===== src/rtl/fifo_drain_arbiter.sv =====
// fifo_drain_arbiter
//   Round-robin drain scheduler for n_src first-word-fall-through FIFOs.
//   Each grant pops up to burst_max words from one source, then gives the
//   next source its turn. Popped words go through one registered
//   valid/ready output stage and are tagged with their source index.
//
// Ports
//   clk, reset      clock; synchronous active-high reset
//   enable          1 = scheduling allowed, 0 = no new pops
//   src_nonempty    per-source FIFO nonempty flags
//   src_data        per-source FIFO heads, source i at [i*data_width +: data_width]
//   src_next        per-source pop strobe (combinational, one-hot or zero)
//   out_data        registered output word
//   out_src         source index of out_data
//   out_valid       out_data/out_src hold a word
//   out_ready       consumer takes the word when out_valid && out_ready
//   busy            a grant is active or a word is still held
module fifo_drain_arbiter #(
    parameter int data_width = 8,
    parameter int n_src      = 4,
    parameter int burst_max  = 4
) (
    input  logic                          clk,
    input  logic                          reset,
    input  logic                          enable,
    input  logic [n_src-1:0]              src_nonempty,
    input  logic [n_src*data_width-1:0]   src_data,
    output logic [n_src-1:0]              src_next,
    output logic [data_width-1:0]         out_data,
    output logic [$clog2(n_src)-1:0]      out_src,
    output logic                          out_valid,
    input  logic                          out_ready,
    output logic                          busy
);

    localparam int idx_w = $clog2(n_src);
    // burst_cnt only ever holds 0..burst_max-1; the last pop of a burst
    // releases the grant and clears it.
    localparam int cnt_w = (burst_max > 1) ? $clog2(burst_max) : 1;
    localparam logic [idx_w-1:0] last_idx = idx_w'(n_src - 1);
    localparam logic [cnt_w-1:0] cnt_last = cnt_w'(burst_max - 1);

    typedef enum logic {IDLE, ACTIVE} state_t;

    state_t                 state, state_nx;
    logic [idx_w-1:0]       grant, grant_nx;
    logic [idx_w-1:0]       rr_ptr, rr_ptr_nx;
    logic [cnt_w-1:0]       burst_cnt, burst_cnt_nx;
    logic                   load;
    logic [idx_w-1:0]       pick;
    logic                   pick_ok;
    logic [data_width-1:0]  grant_data;
    int                     j;

    assign grant_data = src_data[int'(grant)*data_width +: data_width];

    // First nonempty source at or after rr_ptr, wrapping n_src-1 -> 0.
    // The wrap is done on an int so non-power-of-2 n_src never indexes
    // past the last source.
    always_comb begin
        pick    = rr_ptr;
        pick_ok = 1'b0;
        j       = 0;
        for (int k = 0; k < n_src; k++) begin
            j = int'(rr_ptr) + k;
            if (j >= n_src) j = j - n_src;
            if (!pick_ok && src_nonempty[j[idx_w-1:0]]) begin
                pick    = j[idx_w-1:0];
                pick_ok = 1'b1;
            end
        end
    end

    always_comb begin
        state_nx     = state;
        grant_nx     = grant;
        rr_ptr_nx    = rr_ptr;
        burst_cnt_nx = burst_cnt;
        load         = 1'b0;
        src_next     = '0;
        case (state)
            IDLE: begin
                // Arbitration only; the first pop of a grant is next cycle.
                if (enable && pick_ok) begin
                    grant_nx = pick;
                    state_nx = ACTIVE;
                end
            end
            ACTIVE: begin
                load = enable && src_nonempty[grant] && (!out_valid || out_ready);
                if (load) begin
                    src_next[grant] = 1'b1;
                    burst_cnt_nx    = burst_cnt + 1'b1;
                end
                // Backpressure alone never releases: the grant is held as
                // long as the source still has data and enable is high.
                if ((load && burst_cnt == cnt_last) || !src_nonempty[grant] || !enable) begin
                    state_nx     = IDLE;
                    burst_cnt_nx = '0;
                    rr_ptr_nx    = (grant == last_idx) ? '0 : grant + 1'b1;
                end
            end
            default: state_nx = IDLE;
        endcase
        // No pop may escape while reset is held (the FIFOs see src_next
        // even though our own registers are being cleared).
        if (reset) begin
            load     = 1'b0;
            src_next = '0;
        end
    end

    always_ff @(posedge clk) begin
        if (reset) begin
            state     <= IDLE;
            grant     <= '0;
            rr_ptr    <= '0;
            burst_cnt <= '0;
        end else begin
            state     <= state_nx;
            grant     <= grant_nx;
            rr_ptr    <= rr_ptr_nx;
            burst_cnt <= burst_cnt_nx;
        end
    end

    // Output stage: a load replaces the held word in the same cycle it is
    // consumed, so back-to-back pops leave no bubble.
    always_ff @(posedge clk) begin
        if (reset) begin
            out_valid <= 1'b0;
            out_data  <= '0;
            out_src   <= '0;
        end else if (load) begin
            out_valid <= 1'b1;
            out_data  <= grant_data;
            out_src   <= grant;
        end else if (out_ready) begin
            out_valid <= 1'b0;
        end
    end

    assign busy = (state == ACTIVE) || out_valid;

endmodule

===== config.mk =====
export PLATFORM = asap7
export DESIGN_NAME = fifo_drain_arbiter
export DESIGN_NICKNAME = d
export VERILOG_FILES = /design/src/rtl/fifo_drain_arbiter.sv
export SDC_FILE = /design/constraint.sdc
export NUM_CORES = 1
export LEC_CHECK = 0
export ABC_AREA = 1
export BUFFER_PORTS_ARGS = -buffer_cell BUFx3_ASAP7_75t_R
export CORE_ASPECT_RATIO = 0.7
export CORE_MARGIN = 0.5
export CORE_UTILIZATION = 47
export CORNER = BC
export DETAILED_ROUTE_END_ITERATION = 8
export PLACE_DENSITY = 0.89
export SLEW_MARGIN = 5
export SYNTH_ARGS = -nofsm -noshare
export SYNTH_HDL_FRONTEND = slang
export SYNTH_SLANG_ARGS = --single-unit

===== constraint.sdc =====
# times in ps, capacitances in fF
create_clock -name clk -period 200 [get_ports clk]
set_clock_uncertainty 15 [all_clocks]
set_input_delay 20 -clock clk [delete_from_list [all_inputs] [get_ports clk]]
set_output_delay 20 -clock clk [all_outputs]
set_load 10 [all_outputs]

After elaboration in Yosys (flattened, before gate mapping)
Index checks and enable logic that the tools add are counted.
{ "totals": {"register_bits": 18, "input_bits": 40, "output_inout_bits": 16, "word_cells": 90} }
{ "op_classes": {"addsub": 9, "n_lt_le_gt_ge": 10, "n_eq_ne": 2, "n_shift": 1, "muxes": 37, "bitwise": 1, "n_reduce_logical": 23} }
{ "op_table": {"columns": ["operator", "n"], "rows": [
  ["32-bit by 6-bit indexed part select with 8-bit output", 1],
  ["2-bit 2-to-1 mux", 11],
  ["1-bit 2-to-1 mux", 16],
  ["2-bit by 3-bit less-than comparator with 1-bit output, second input constant", 5],
  ["4-bit 2-to-1 mux", 3],
  ["1-bit binary-select mux with 2-bit select", 5],
  ["3-bit >= comparator, second input constant", 3],
  ["1-bit logical AND", 8],
  ["2-bit by 1-bit subtractor with 2-bit output, second input constant", 4],
  ["2-bit by 2-bit adder with 3-bit output, second input constant", 2],
  ["1-bit logical NOT", 6],
  ["2-bit AND reduction", 3],
  ["2-bit by 1-bit adder with 2-bit output, second input constant", 2],
  ["2-bit equality test, second input constant", 2],
  ["1-bit logical OR", 4],
  ["2-bit nonzero test", 2],
  ["2-bit by 1-bit adder with 3-bit output, second input constant", 1],
  ["2-bit by 3-bit >= comparator with 1-bit output, second input constant", 1],
  ["1-bit demux with 2-bit select", 1],
  ["2-bit by 1-bit >= comparator with 1-bit output, second input constant", 1],
  ["1-bit one-hot mux with 2 select lines", 1],
  ["1-bit inverter", 1]
]} }

Depth between registers and ports, before layout
Gate-level depths: netlist of the first run.
{ "logic_depth": {"depth_word": 17, "depth_mapped": 10, "ltp_nobuf": 10} }

Worst setup path before layout of the first run
Ideal clock, no wire load.
{ "synth_path": {"kind": "flip-flop to output port", "from": "register grant[0]", "to": "output port src_next[0]", "arrival_time_ps": 181.1, "required_ps": 165.0, "path_slack_ps": -16.1, "stages_incl_launch_ff": 8, "path_buffers": 1, "cell_sequence": "DFFHQNx1 BUFx6f NOR2x1 AO22x1 OA21x2 NAND2x2 INVx5 AND3x1"} }
{ "synth_between": {"elab_chain_cells": 7, "elab_cells_between_ends": 12, "classes_between": "order compare: 2; mux: 7; reduce/logical: 3"} }
{ "synth_rtl": {"columns": ["element", "line_no", "source"], "rows": [
  ["from (decl)", "46", "logic [idx_w-1:0] grant, grant_nx;"],
  ["from (signal assigned)", "121", "grant <= grant_nx;"],
  ["2-bit by 3-bit less-than comparator with 1-bit output (implied by the code) (tied with other cells)", "92", "src_next[grant] = 1'b1;"],
  ["1-bit logical AND (implied by the code) or 1-bit 2-to-1 mux (tied branches)", "92, 90", null],
  ["1-bit 2-to-1 mux (implied by the code) or 1-bit logical AND (tied branches)", "92, 90", null],
  ["1-bit demux with 2-bit select or 1-bit logical AND (tied branches)", "92, 90", null],
  ["4-bit 2-to-1 mux *", "91", "if (load) begin"],
  ["4-bit 2-to-1 mux *", "81", "case (state)"],
  ["4-bit 2-to-1 mux *", "107", "if (reset) begin"],
  ["to (decl)", "28", "output logic [n_src-1:0] src_next,"]
]} }
Mark *: on every way between the ends. The rest lies on a longest branch, timed or not. The select of a mux whose other input is x is not followed.

Worst setup path after layout of the first run
{ "layout_path": {"from": "register grant[0]", "to": "output port src_next[2]"} }
The elaborated chain is that of the path after synthesis.

==> metrics, run 1 <==
Via density=6.43; Die ar.=59.6 µm²; GP Congestion=0.513; VDD IR max=5.97 mV; failing checks=negative setup slack; Post-Syn Area=21.1 µm²; critical path class=flip-flop to primary output; syn_nets=209; Clk pin slew, worst setup/hold paths=24 ps; Hold Crit Class=input pin to flip-flop; WP data arrival=219 ps; Via Count=2109; placed cell area=28.9 µm²; Syn Area/Cell=0.125 µm²; Post-Place Cells=281; CP Data Required Time=165 ps; # DRC=0; die height=6.61 µm; All-Layer GR Usage=12.2%; P per Cell Area=14800 nW/µm²; fraction of layout cells with a size suffix above 1=52.4%; pre-CTS WS=-16.9 ps; total grt overflow=0; number of synthesized register bits=18; # rows=20; vias in the first global route=1999; Final setup viols=19; nets@finish=329; 1st-pass router iterations=3; H-tree levels=1; antenna-violating nets left=0; Slew headroom=81.9%; IO Count=56; CP Launch Type=flip-flop; TritonCTS buffer count=3; pin count of the biggest net entering global routing=11; M4 wire length=82 µm; IO buf count=55; CP max FO=6; Synth cell types=25; most frequent cells in the layout=BUFx3 (78), BUFx2 (40), INVx1 (23); final WL=615 µm; CTS tree=built; layout overhead on the synthesized area=55.5%; Worst setup EP type=primary output; Clock Latency Late Sink=34 ps; 1st-iter DRT viols=25; Hold Violations, Final=0; HPWL after detailed placement=368 µm; Max Clock Freq=3.94 GHz; DR WL/cell=1.88 µm; most common cell after layout, fill and taps aside=BUFx3; Die X=9.02 µm; first-pass GRT wire length=894 µm; status=finished with violations; post-route minimum period=254 ps; CTS max path bufs=2; M3 wire len=305 µm; Leak Pwr=22.0 nW; fin crit share=127%; clk sink count=18; worst-margin pin slew=57.8 ps; Initial Util=49.3%; max-slew violations=0; Seq/Total Area, Yosys=24.8%; Gate Count Post-Synth=169; M2 layer wirelength in the final routing=199 µm; final cell count without fillers=328; max_cap viols=0; Diodes inserted=0; Final Worst Setup Slack=-53.9 ps; hold slack final=4.01 ps; highest metal used=M5; RSZ-0062 raised after global routing=true; Placeable Area=42.9 µm²; fillers=174; CTS root buffer=BUFx2; fin area=32.9 µm²; synth warn=1
-- registers in the layout (all words and copies together), names as in the netlist --
name and cells:
out_data 8, out_src 2, grant 2, state 1, out_valid 1, rr_ptr 2, burst_cnt 2
-- worst max-delay path, cell delays in order (launching register included) --
cell and delay, ps:
DFFHQNx1 48, BUFx3 21, AND2x4 14, AO22x2 17, OA21x2 22, NAND2x2 14, INVx5 9, AND3x4 19
BUFx12f 14
-- power by group --
group	internal [mW]	switching [mW]	total, mW
clock network	0.0268	0.0436	0.0703
logic	0.123	0.139	0.262
registers	0.146	0.00670	0.153
total	0.296	0.189	0.485
-- logic make-up (layout without fill, tap and decap cells) --
kind of cell	Yosys count	in the layout	synth area share, %
AOI/OAI and AO/OA	59	59	37.0
buffers and inverters	36	153	10.8
and+or+nand+nor	53	55	25.0
DFF	18	18	24.8
xor gates and xnor gates	3	3	2.41
-- synth_stat cells --
cell	n	area (µm²)
INVx2	3	0.175
AOI21x1	11	1.28
AO22x1	10	1.31
NOR2x2	1	0.146
INVx5	1	0.102
AND2x4	1	0.146
INVx1	24	1.05
NAND2x2	4	0.583
AND3x1	5	0.437
XOR2x1	2	0.350
AND2x2	3	0.262
OAI21x1	11	1.28
DFFHQNx1	18	5.25
BUFx2	4	0.292
BUFx4f	1	0.117
OA21x2	4	0.408
OAI22x1	10	1.46
BUFx6f	2	0.292
BUFx12f	1	0.262
XNOR2x2	1	0.160
NAND2x1	16	1.40
AOI221x1	8	1.63
NOR2x1	19	1.66
AO21x1	5	0.437
NAND3x1	4	0.642
-- area by class of cell --
type | count | area [µm²] | area share [%]
inverter | 28 | 1.36 | 4.12
timing repair buffer | 121 | 10.6 | 32.2
tap | 40 | 1.17 | 3.55
multi-input combinational | 117 | 14.2 | 43.2
sequential | 18 | 5.26 | 16.0
clock buffer | 4 | 0.292 | 0.887
-- final timing paths --
| path | cells past startpoint | from | to | slack, ps |
|---|---|---|---|---|
| setup / recovery | 8 | grant[0]$_SDFFE_PP0P_ | src_next[2] | -54 |
| hold / removal | 5 | src_data[17] | out_data[1]$_SDFFE_PP0P_ | 4 |
| setup reg to reg | 9 | grant[0]$_SDFFE_PP0P_ | out_src[0]$_SDFFE_PP0P_ | -35 |
| hold reg to reg | 1 | out_data[1]$_SDFFE_PP0P_ | out_data[1]$_SDFFE_PP0P_ | 22 |
-- per-stage QoR --
stage | setup TNS [ps] | utilization, % | power (mW)
after detailed placement | -251 | 67.4 | 0.380
after floorplan | -117 | - | 0.316
after global placement | -203 | 67.4 | 0.377
after global routing | -618 | 76.7 | 0.496
after CTS | -422 | 75.3 | 0.473
final | -554 | 76.7 | 0.485
-- routing by layer --
layer,vias up,GRT usage [%]
M1,810,-
M2,1069,24.9
M3,182,26.8
M4,48,5.54
M5,0,1.75
M6,0,0
M7,-,0
-- repair_timing --
action	in CTS	in global routing
hold endpoints to repair	14	1
hold buffers	35	1
gates resized for setup	10	4
setup buffers	3	2
pin swaps	9	10
endpoints found under the setup margin	17	18
gates cloned	0	2
Power figures use the tool's default switching activity.
==> run 2, diff against run 1 <==
--- a/config.mk
+++ b/config.mk
@@ -13,6 +13,7 @@
 export CORNER = BC
 export DETAILED_ROUTE_END_ITERATION = 8
 export PLACE_DENSITY = 0.89
+export RECOVER_POWER = 25
 export SLEW_MARGIN = 5
 export SYNTH_ARGS = -nofsm -noshare
 export SYNTH_HDL_FRONTEND = slang
==> metrics, run 2 (synthesis results as in run 1) <==
Clk pin slew, worst setup/hold paths=24 ps (about the same); Max Clock Freq=3.93 GHz (-0.22%); Die ar.=59.6 µm² (unchanged); H-tree levels=1 (unchanged); most frequent cells in the layout=BUFx3 (75), BUFx2 (43), INVx1 (23); CTS root buffer=BUFx2; Logic pwr share=54.0% (about the same); TritonCTS buffer count=3 (unchanged); pre-CTS WS=-16.9 ps (unchanged); Largest Register=out_data; antenna-violating nets left=0 (unchanged); IO buf count=55 (unchanged); M4 wire length=81 µm (-1.2%); M2 layer wirelength in the final routing=200 µm (+0.50%); Final Worst Setup Slack=-54.4 ps (-0.572 ps); final WL=615 µm (unchanged); 1st-iter DRT viols=27 (+8.0%); first-pass GRT wire length=894 µm (unchanged); Hold Crit Class=input pin to flip-flop; Via density=6.41 (-0.38%); die height=6.61 µm (unchanged); CP Data Required Time=165 ps (about the same); status=finished with violations; # DRC=0 (unchanged); Int Pwr=0.296 mW (about the same); Initial Util=49.3% (unchanged); 1st-pass router iterations=3 (unchanged); CP max FO=6 (unchanged); Final setup viols=19 (unchanged); Slew headroom=82.1% (+0.18 points); P per Cell Area=14800 nW/µm² (about the same); Leak Pwr=21.9 nW (-0.46%); hold slack final=4.08 ps (+0.0710 ps); Placeable Area=42.9 µm² (unchanged); # rows=20 (unchanged); max_cap viols=0 (unchanged); worst-margin pin slew=57.2 ps (-0.565 ps); Clock Latency Late Sink=34 ps (about the same); Sw Ratio=39.0% (about the same); RSZ-0062 raised after global routing=true; pin count of the biggest net entering global routing=11 (unchanged); most common cell after layout, fill and taps aside=BUFx3; clk sink count=18 (unchanged); fin area=32.8 µm² (-0.13%); HPWL after detailed placement=368 µm (unchanged); highest metal used=M5; TNS Setup=-564 ps (-9.40 ps); Die X=9.02 µm (unchanged); post-route minimum period=254 ps (+0.572 ps); IO Count=56 (unchanged); CP Launch Type=flip-flop; max-slew violations=0 (unchanged); Hold Violations, Final=0 (unchanged); max reg flops=8 (unchanged); CTS tree=built; placed cell area=28.9 µm² (unchanged); M3 wire len=304 µm (-0.33%); Via Count=2101 (-0.38%); DR WL/cell=1.88 µm (unchanged); CTS max path bufs=2 (unchanged); clock power share=14.5% (about the same); VDD IR max=5.83 mV (-2.4%); nets@finish=329 (unchanged); total grt overflow=0 (unchanged); fin crit share=127% (+0.29 points); WP data arrival=219 ps (about the same); GP Congestion=0.513 (unchanged); fraction of layout cells with a size suffix above 1=52.4% (unchanged); vias in the first global route=1999 (unchanged); critical path class=flip-flop to primary output; Reg power frac=31.5% (about the same); All-Layer GR Usage=12.2% (unchanged); Switch Pwr=0.189 mW (-0.15%); Worst setup EP type=primary output; failing checks=negative setup slack; Diodes inserted=0 (unchanged); layout overhead on the synthesized area=55.3%
[run 2: changes by cell type in the layout (fill, tap and decap cells not counted)]
cell	before	now
BUFx2	40	43
BUFx3	78	75
[run 2: cell type report]
cell class                      count  area, µm²
Sequential cell                    18       5.26
Clock buffer                        4      0.292
Timing Repair Buffer              121       10.5
Tap cell                           40       1.17
Multi-Input combinational cell    117       14.2
Inverter                           28       1.36
Fill cell                         176       10.0
[run 2: stage by stage]
step                      power, mW  utilization, %  instances
after global routing          0.495            76.6        328
after detailed placement      0.380            67.4        281
final                         0.485            76.6        328
after floorplan               0.316               -        169
after CTS                     0.473            75.3        323
after global placement        0.377            67.4        281
[run 2: layer usage]
layer / vias to the layer above / track usage (%)
M1: 810 / -
M2: 1056 / 24.9
M3: 189 / 26.8
M4: 46 / 5.54
M5: 0 / 1.75
M6: 0 / 0
M7: - / 0
[run 2: worst paths after layout]
check                           startpoint                       end  slack, ps  depth (start not counted)
setup / recovery     grant[0]$_SDFFE_PP0P_               src_next[2]        -54                          8
hold / removal                src_data[17]  out_data[1]$_SDFFE_PP0P_          4                          5
setup reg to reg     grant[0]$_SDFFE_PP0P_   out_src[0]$_SDFFE_PP0P_        -36                          9
hold reg to reg   out_data[1]$_SDFFE_PP0P_  out_data[1]$_SDFFE_PP0P_         21                          1
[run 2: power groups by stage]
| stage | Combinational (mW) | Sequential (mW) | Clock [mW] |
|---|---|---|---|
| 2_1_floorplan | 0.159 | 0.157 | 0 |
| 3_3_place_gp | 0.219 | 0.158 | 0 |
| 3_5_place_dp | 0.222 | 0.158 | 0 |
| 4_1_cts | 0.252 | 0.153 | 0.0686 |
| 5_1_grt | 0.269 | 0.153 | 0.0731 |
| 6_report | 0.262 | 0.153 | 0.0701 |
[run 2: what timing repair did]
action / CTS / global route
hold endpoints to repair: 14 / 1
endpoints found under the setup margin: 17 / 18
pin swaps: 9 / 10
hold buffers: 35 / 1
setup buffers: 3 / 2
gates cloned: 0 / 2
resized for setup: 10 / 4
[run 2: critical path: stages, from the launching register on]
cell and delay (ps):
DFFHQNx1 48, BUFx3 22, AND2x4 14, AO22x2 17, OA21x2 22, NAND2x2 14
INVx5 9, AND3x4 19, BUFx12f 14
==> run 3, diff against run 2 <==
--- a/config.mk
+++ b/config.mk
@@ -11,6 +11,7 @@
 export CORE_MARGIN = 0.5
 export CORE_UTILIZATION = 47
 export CORNER = BC
+export CTS_BUF_LIST = BUFx8_ASAP7_75t_R BUFx16f_ASAP7_75t_R
 export DETAILED_ROUTE_END_ITERATION = 8
 export PLACE_DENSITY = 0.89
 export RECOVER_POWER = 25
==> metrics, run 3 (synthesis results as in run 1) <==
status=finished with violations; failing checks=negative setup slack; Worst setup EP type=primary output; critical path class=flip-flop to primary output; die height=6.61 µm (unchanged); pin count of the biggest net entering global routing=11 (unchanged); Final setup viols=21 (+2); fin area=33.7 µm² (+2.7%); layout overhead on the synthesized area=59.5%; Worst Reg-to-Reg Cells=10 (+1); Logic pwr share=50.3% (-3.7 points); Hold Violations, Final=0 (unchanged); crit-path cells=BUFx3 > AND2x4 > AO22x2 > OA21x2 > NAND2x2 > INVx5 > AND3x4 > BUFx6f; Die X=9.02 µm (unchanged); clk sink count=18 (unchanged); M4 wire length=89 µm (+9.9%); cell family with most CP delay=buffers and inverters; Largest Register=out_data; 1st-iter DRT viols=18 (-33%); most frequent cells in the layout=BUFx3 (77), BUFx2 (38), INVx1 (23); Leak Pwr=23.1 nW (+5.7%); IO buf count=55 (unchanged); Clk pin slew, worst setup/hold paths=11 ps (-13 ps); P per Cell Area=16100 nW/µm² (+9.2%); Clock Latency Late Sink=34 ps (about the same); Diodes inserted=0 (unchanged); first-pass GRT wire length=954 µm (+6.7%); 1st-pass router iterations=4 (+1); VDD IR max=6.38 mV (+9.4%); fin crit share=124% (-3.4 points); M2 layer wirelength in the final routing=216 µm (+8.0%); DR WL/cell=2.00 µm (+6.7%); total power=0.544 mW (+12%); Via density=6.62 (+3.4%); Switch Pwr=0.197 mW (+4.1%); Slowest cell on crit path=DFFHQNx1; CTS tree=built; most common cell after layout, fill and taps aside=BUFx3; crit path to=src_next[2]; antenna-violating nets left=0 (unchanged); CP Launch Type=flip-flop; HPWL after detailed placement=368 µm (unchanged); H-tree levels=1 (unchanged); clock power share=21.3% (+6.8 points); GP Congestion=0.513 (unchanged); hold slack final=4.25 ps (+0.167 ps); CP bufs+invs=3 (unchanged); WP data arrival=213 ps (-7 ps); # DRC=0 (unchanged); CP Data Required Time=165 ps (about the same); Int Pwr=0.347 mW (+17%); Die ar.=59.6 µm² (unchanged); final WL=664 µm (+8.0%); Final Worst Setup Slack=-47.6 ps (+6.85 ps); M3 wire len=335 µm (+10%); max_cap viols=0 (unchanged); max-slew violations=0 (unchanged); TritonCTS buffer count=3 (unchanged); total grt overflow=0 (unchanged); Initial Util=49.3% (unchanged); Via Count=2198 (+4.6%); Max Clock Freq=4.04 GHz (+2.8%); CTS root buffer=BUFx8; Slew headroom=81.9% (-0.25 points); Sw Ratio=36.2% (-2.8 points); register-to-register setup slack=-42 ps (-5 ps); fraction of layout cells with a size suffix above 1=54.1% (+1.7 points); RSZ-0062 raised after global routing=true; vias in the first global route=2062 (+3.2%); All-Layer GR Usage=13.2% (+1.0 points); Placeable Area=42.9 µm² (unchanged); # rows=20 (unchanged); max reg flops=8 (unchanged); CTS max path bufs=2 (unchanged); Hold Crit Class=input pin to flip-flop; IO Count=56 (unchanged); Reg power frac=28.4% (-3.1 points); slowest stage delay, CP=45 ps (-3 ps); pre-CTS WS=-16.9 ps (unchanged); CP Depth=8 (unchanged); Worst Setup SP=grant[0]$_SDFFE_PP0P_; post-route minimum period=248 ps (-6.85 ps); nets@finish=333 (+1.2%); CP max FO=5 (-1); reg2reg start=grant[0]$_SDFFE_PP0P_; worst-margin pin slew=58.0 ps (+0.787 ps); Final Util=78.7% (+2.1 points); placed cell area=28.9 µm² (unchanged); R2R Path End=out_data[6]$_SDFFE_PP0P_
[run 3: changes by cell type in the layout (fill, tap and decap cells not counted), sizes merged]
cell   before  now
INV        28   29
NAND2      22   21
BUF       125  129
[run 3: worst min-delay path, cell delays in order]
cell	delay, ps
BUFx2	10
BUFx3	15
AO21x1	12
NOR2x1	6
[run 3: power groups by stage]
stage	Combinational (mW)	Clock (mW)	Sequential, mW
floorplan	0.159	0	0.157
global placement	0.219	0	0.158
detailed placement	0.222	0	0.158
CTS	0.255	0.113	0.154
global route	0.280	0.120	0.155
finish	0.273	0.116	0.155
[run 3: final cells by class]
cell class / count / area [µm²]
multi-input combinational: 116 / 14.2
timing repair buffer: 126 / 11.1
fill: 152 / 9.14
sequential: 18 / 5.26
inverter: 28 / 1.37
tap: 40 / 1.17
clock buffer: 3 / 0.525
clock inverter: 1 / 0.0437
[run 3: metal layers]
layer / GRT usage [%] / part of all wire, %
M4: 5.54 / 13
M5: 1.83 / 3.5
M3: 28.3 / 50
M7: 0 / 0
M6: 0 / 0
M2: 28.4 / 33
[run 3: worst min path at each step]
stage,to,cells past startpoint,slack (ps),from
after floorplan,out_data[0]$_SDFFE_PP0P_,2,9,src_data[0]
after global placement,rr_ptr[1]$_SDFFE_PP0P_,2,18,reset
after detailed placement,rr_ptr[1]$_SDFFE_PP0P_,2,18,reset
after CTS,burst_cnt[0]$_SDFFE_PP0P_,4,3,reset
after global routing,grant[0]$_SDFFE_PP0P_,4,4,reset
final,burst_cnt[0]$_SDFFE_PP0P_,4,4,reset
[run 3: stage by stage]
| step | TNS [ps] | instances |
|---|---|---|
| 6_report | -678 | 332 |
| 5_1_grt | -728 | 332 |
| 4_1_cts | -377 | 327 |
| 3_5_place_dp | -251 | 281 |
| 3_3_place_gp | -203 | 281 |
| 2_1_floorplan | -117 | 169 |
[run 3: timing repair]
action | in CTS | in global routing
cloned | 1 | 0
pin swaps | 17 | 12
hold buffers | 35 | 0
hold endpoints to repair | 14 | 0
resized for setup | 12 | 8
setup buffers | 6 | 5
setup endpoints to repair | 17 | 21
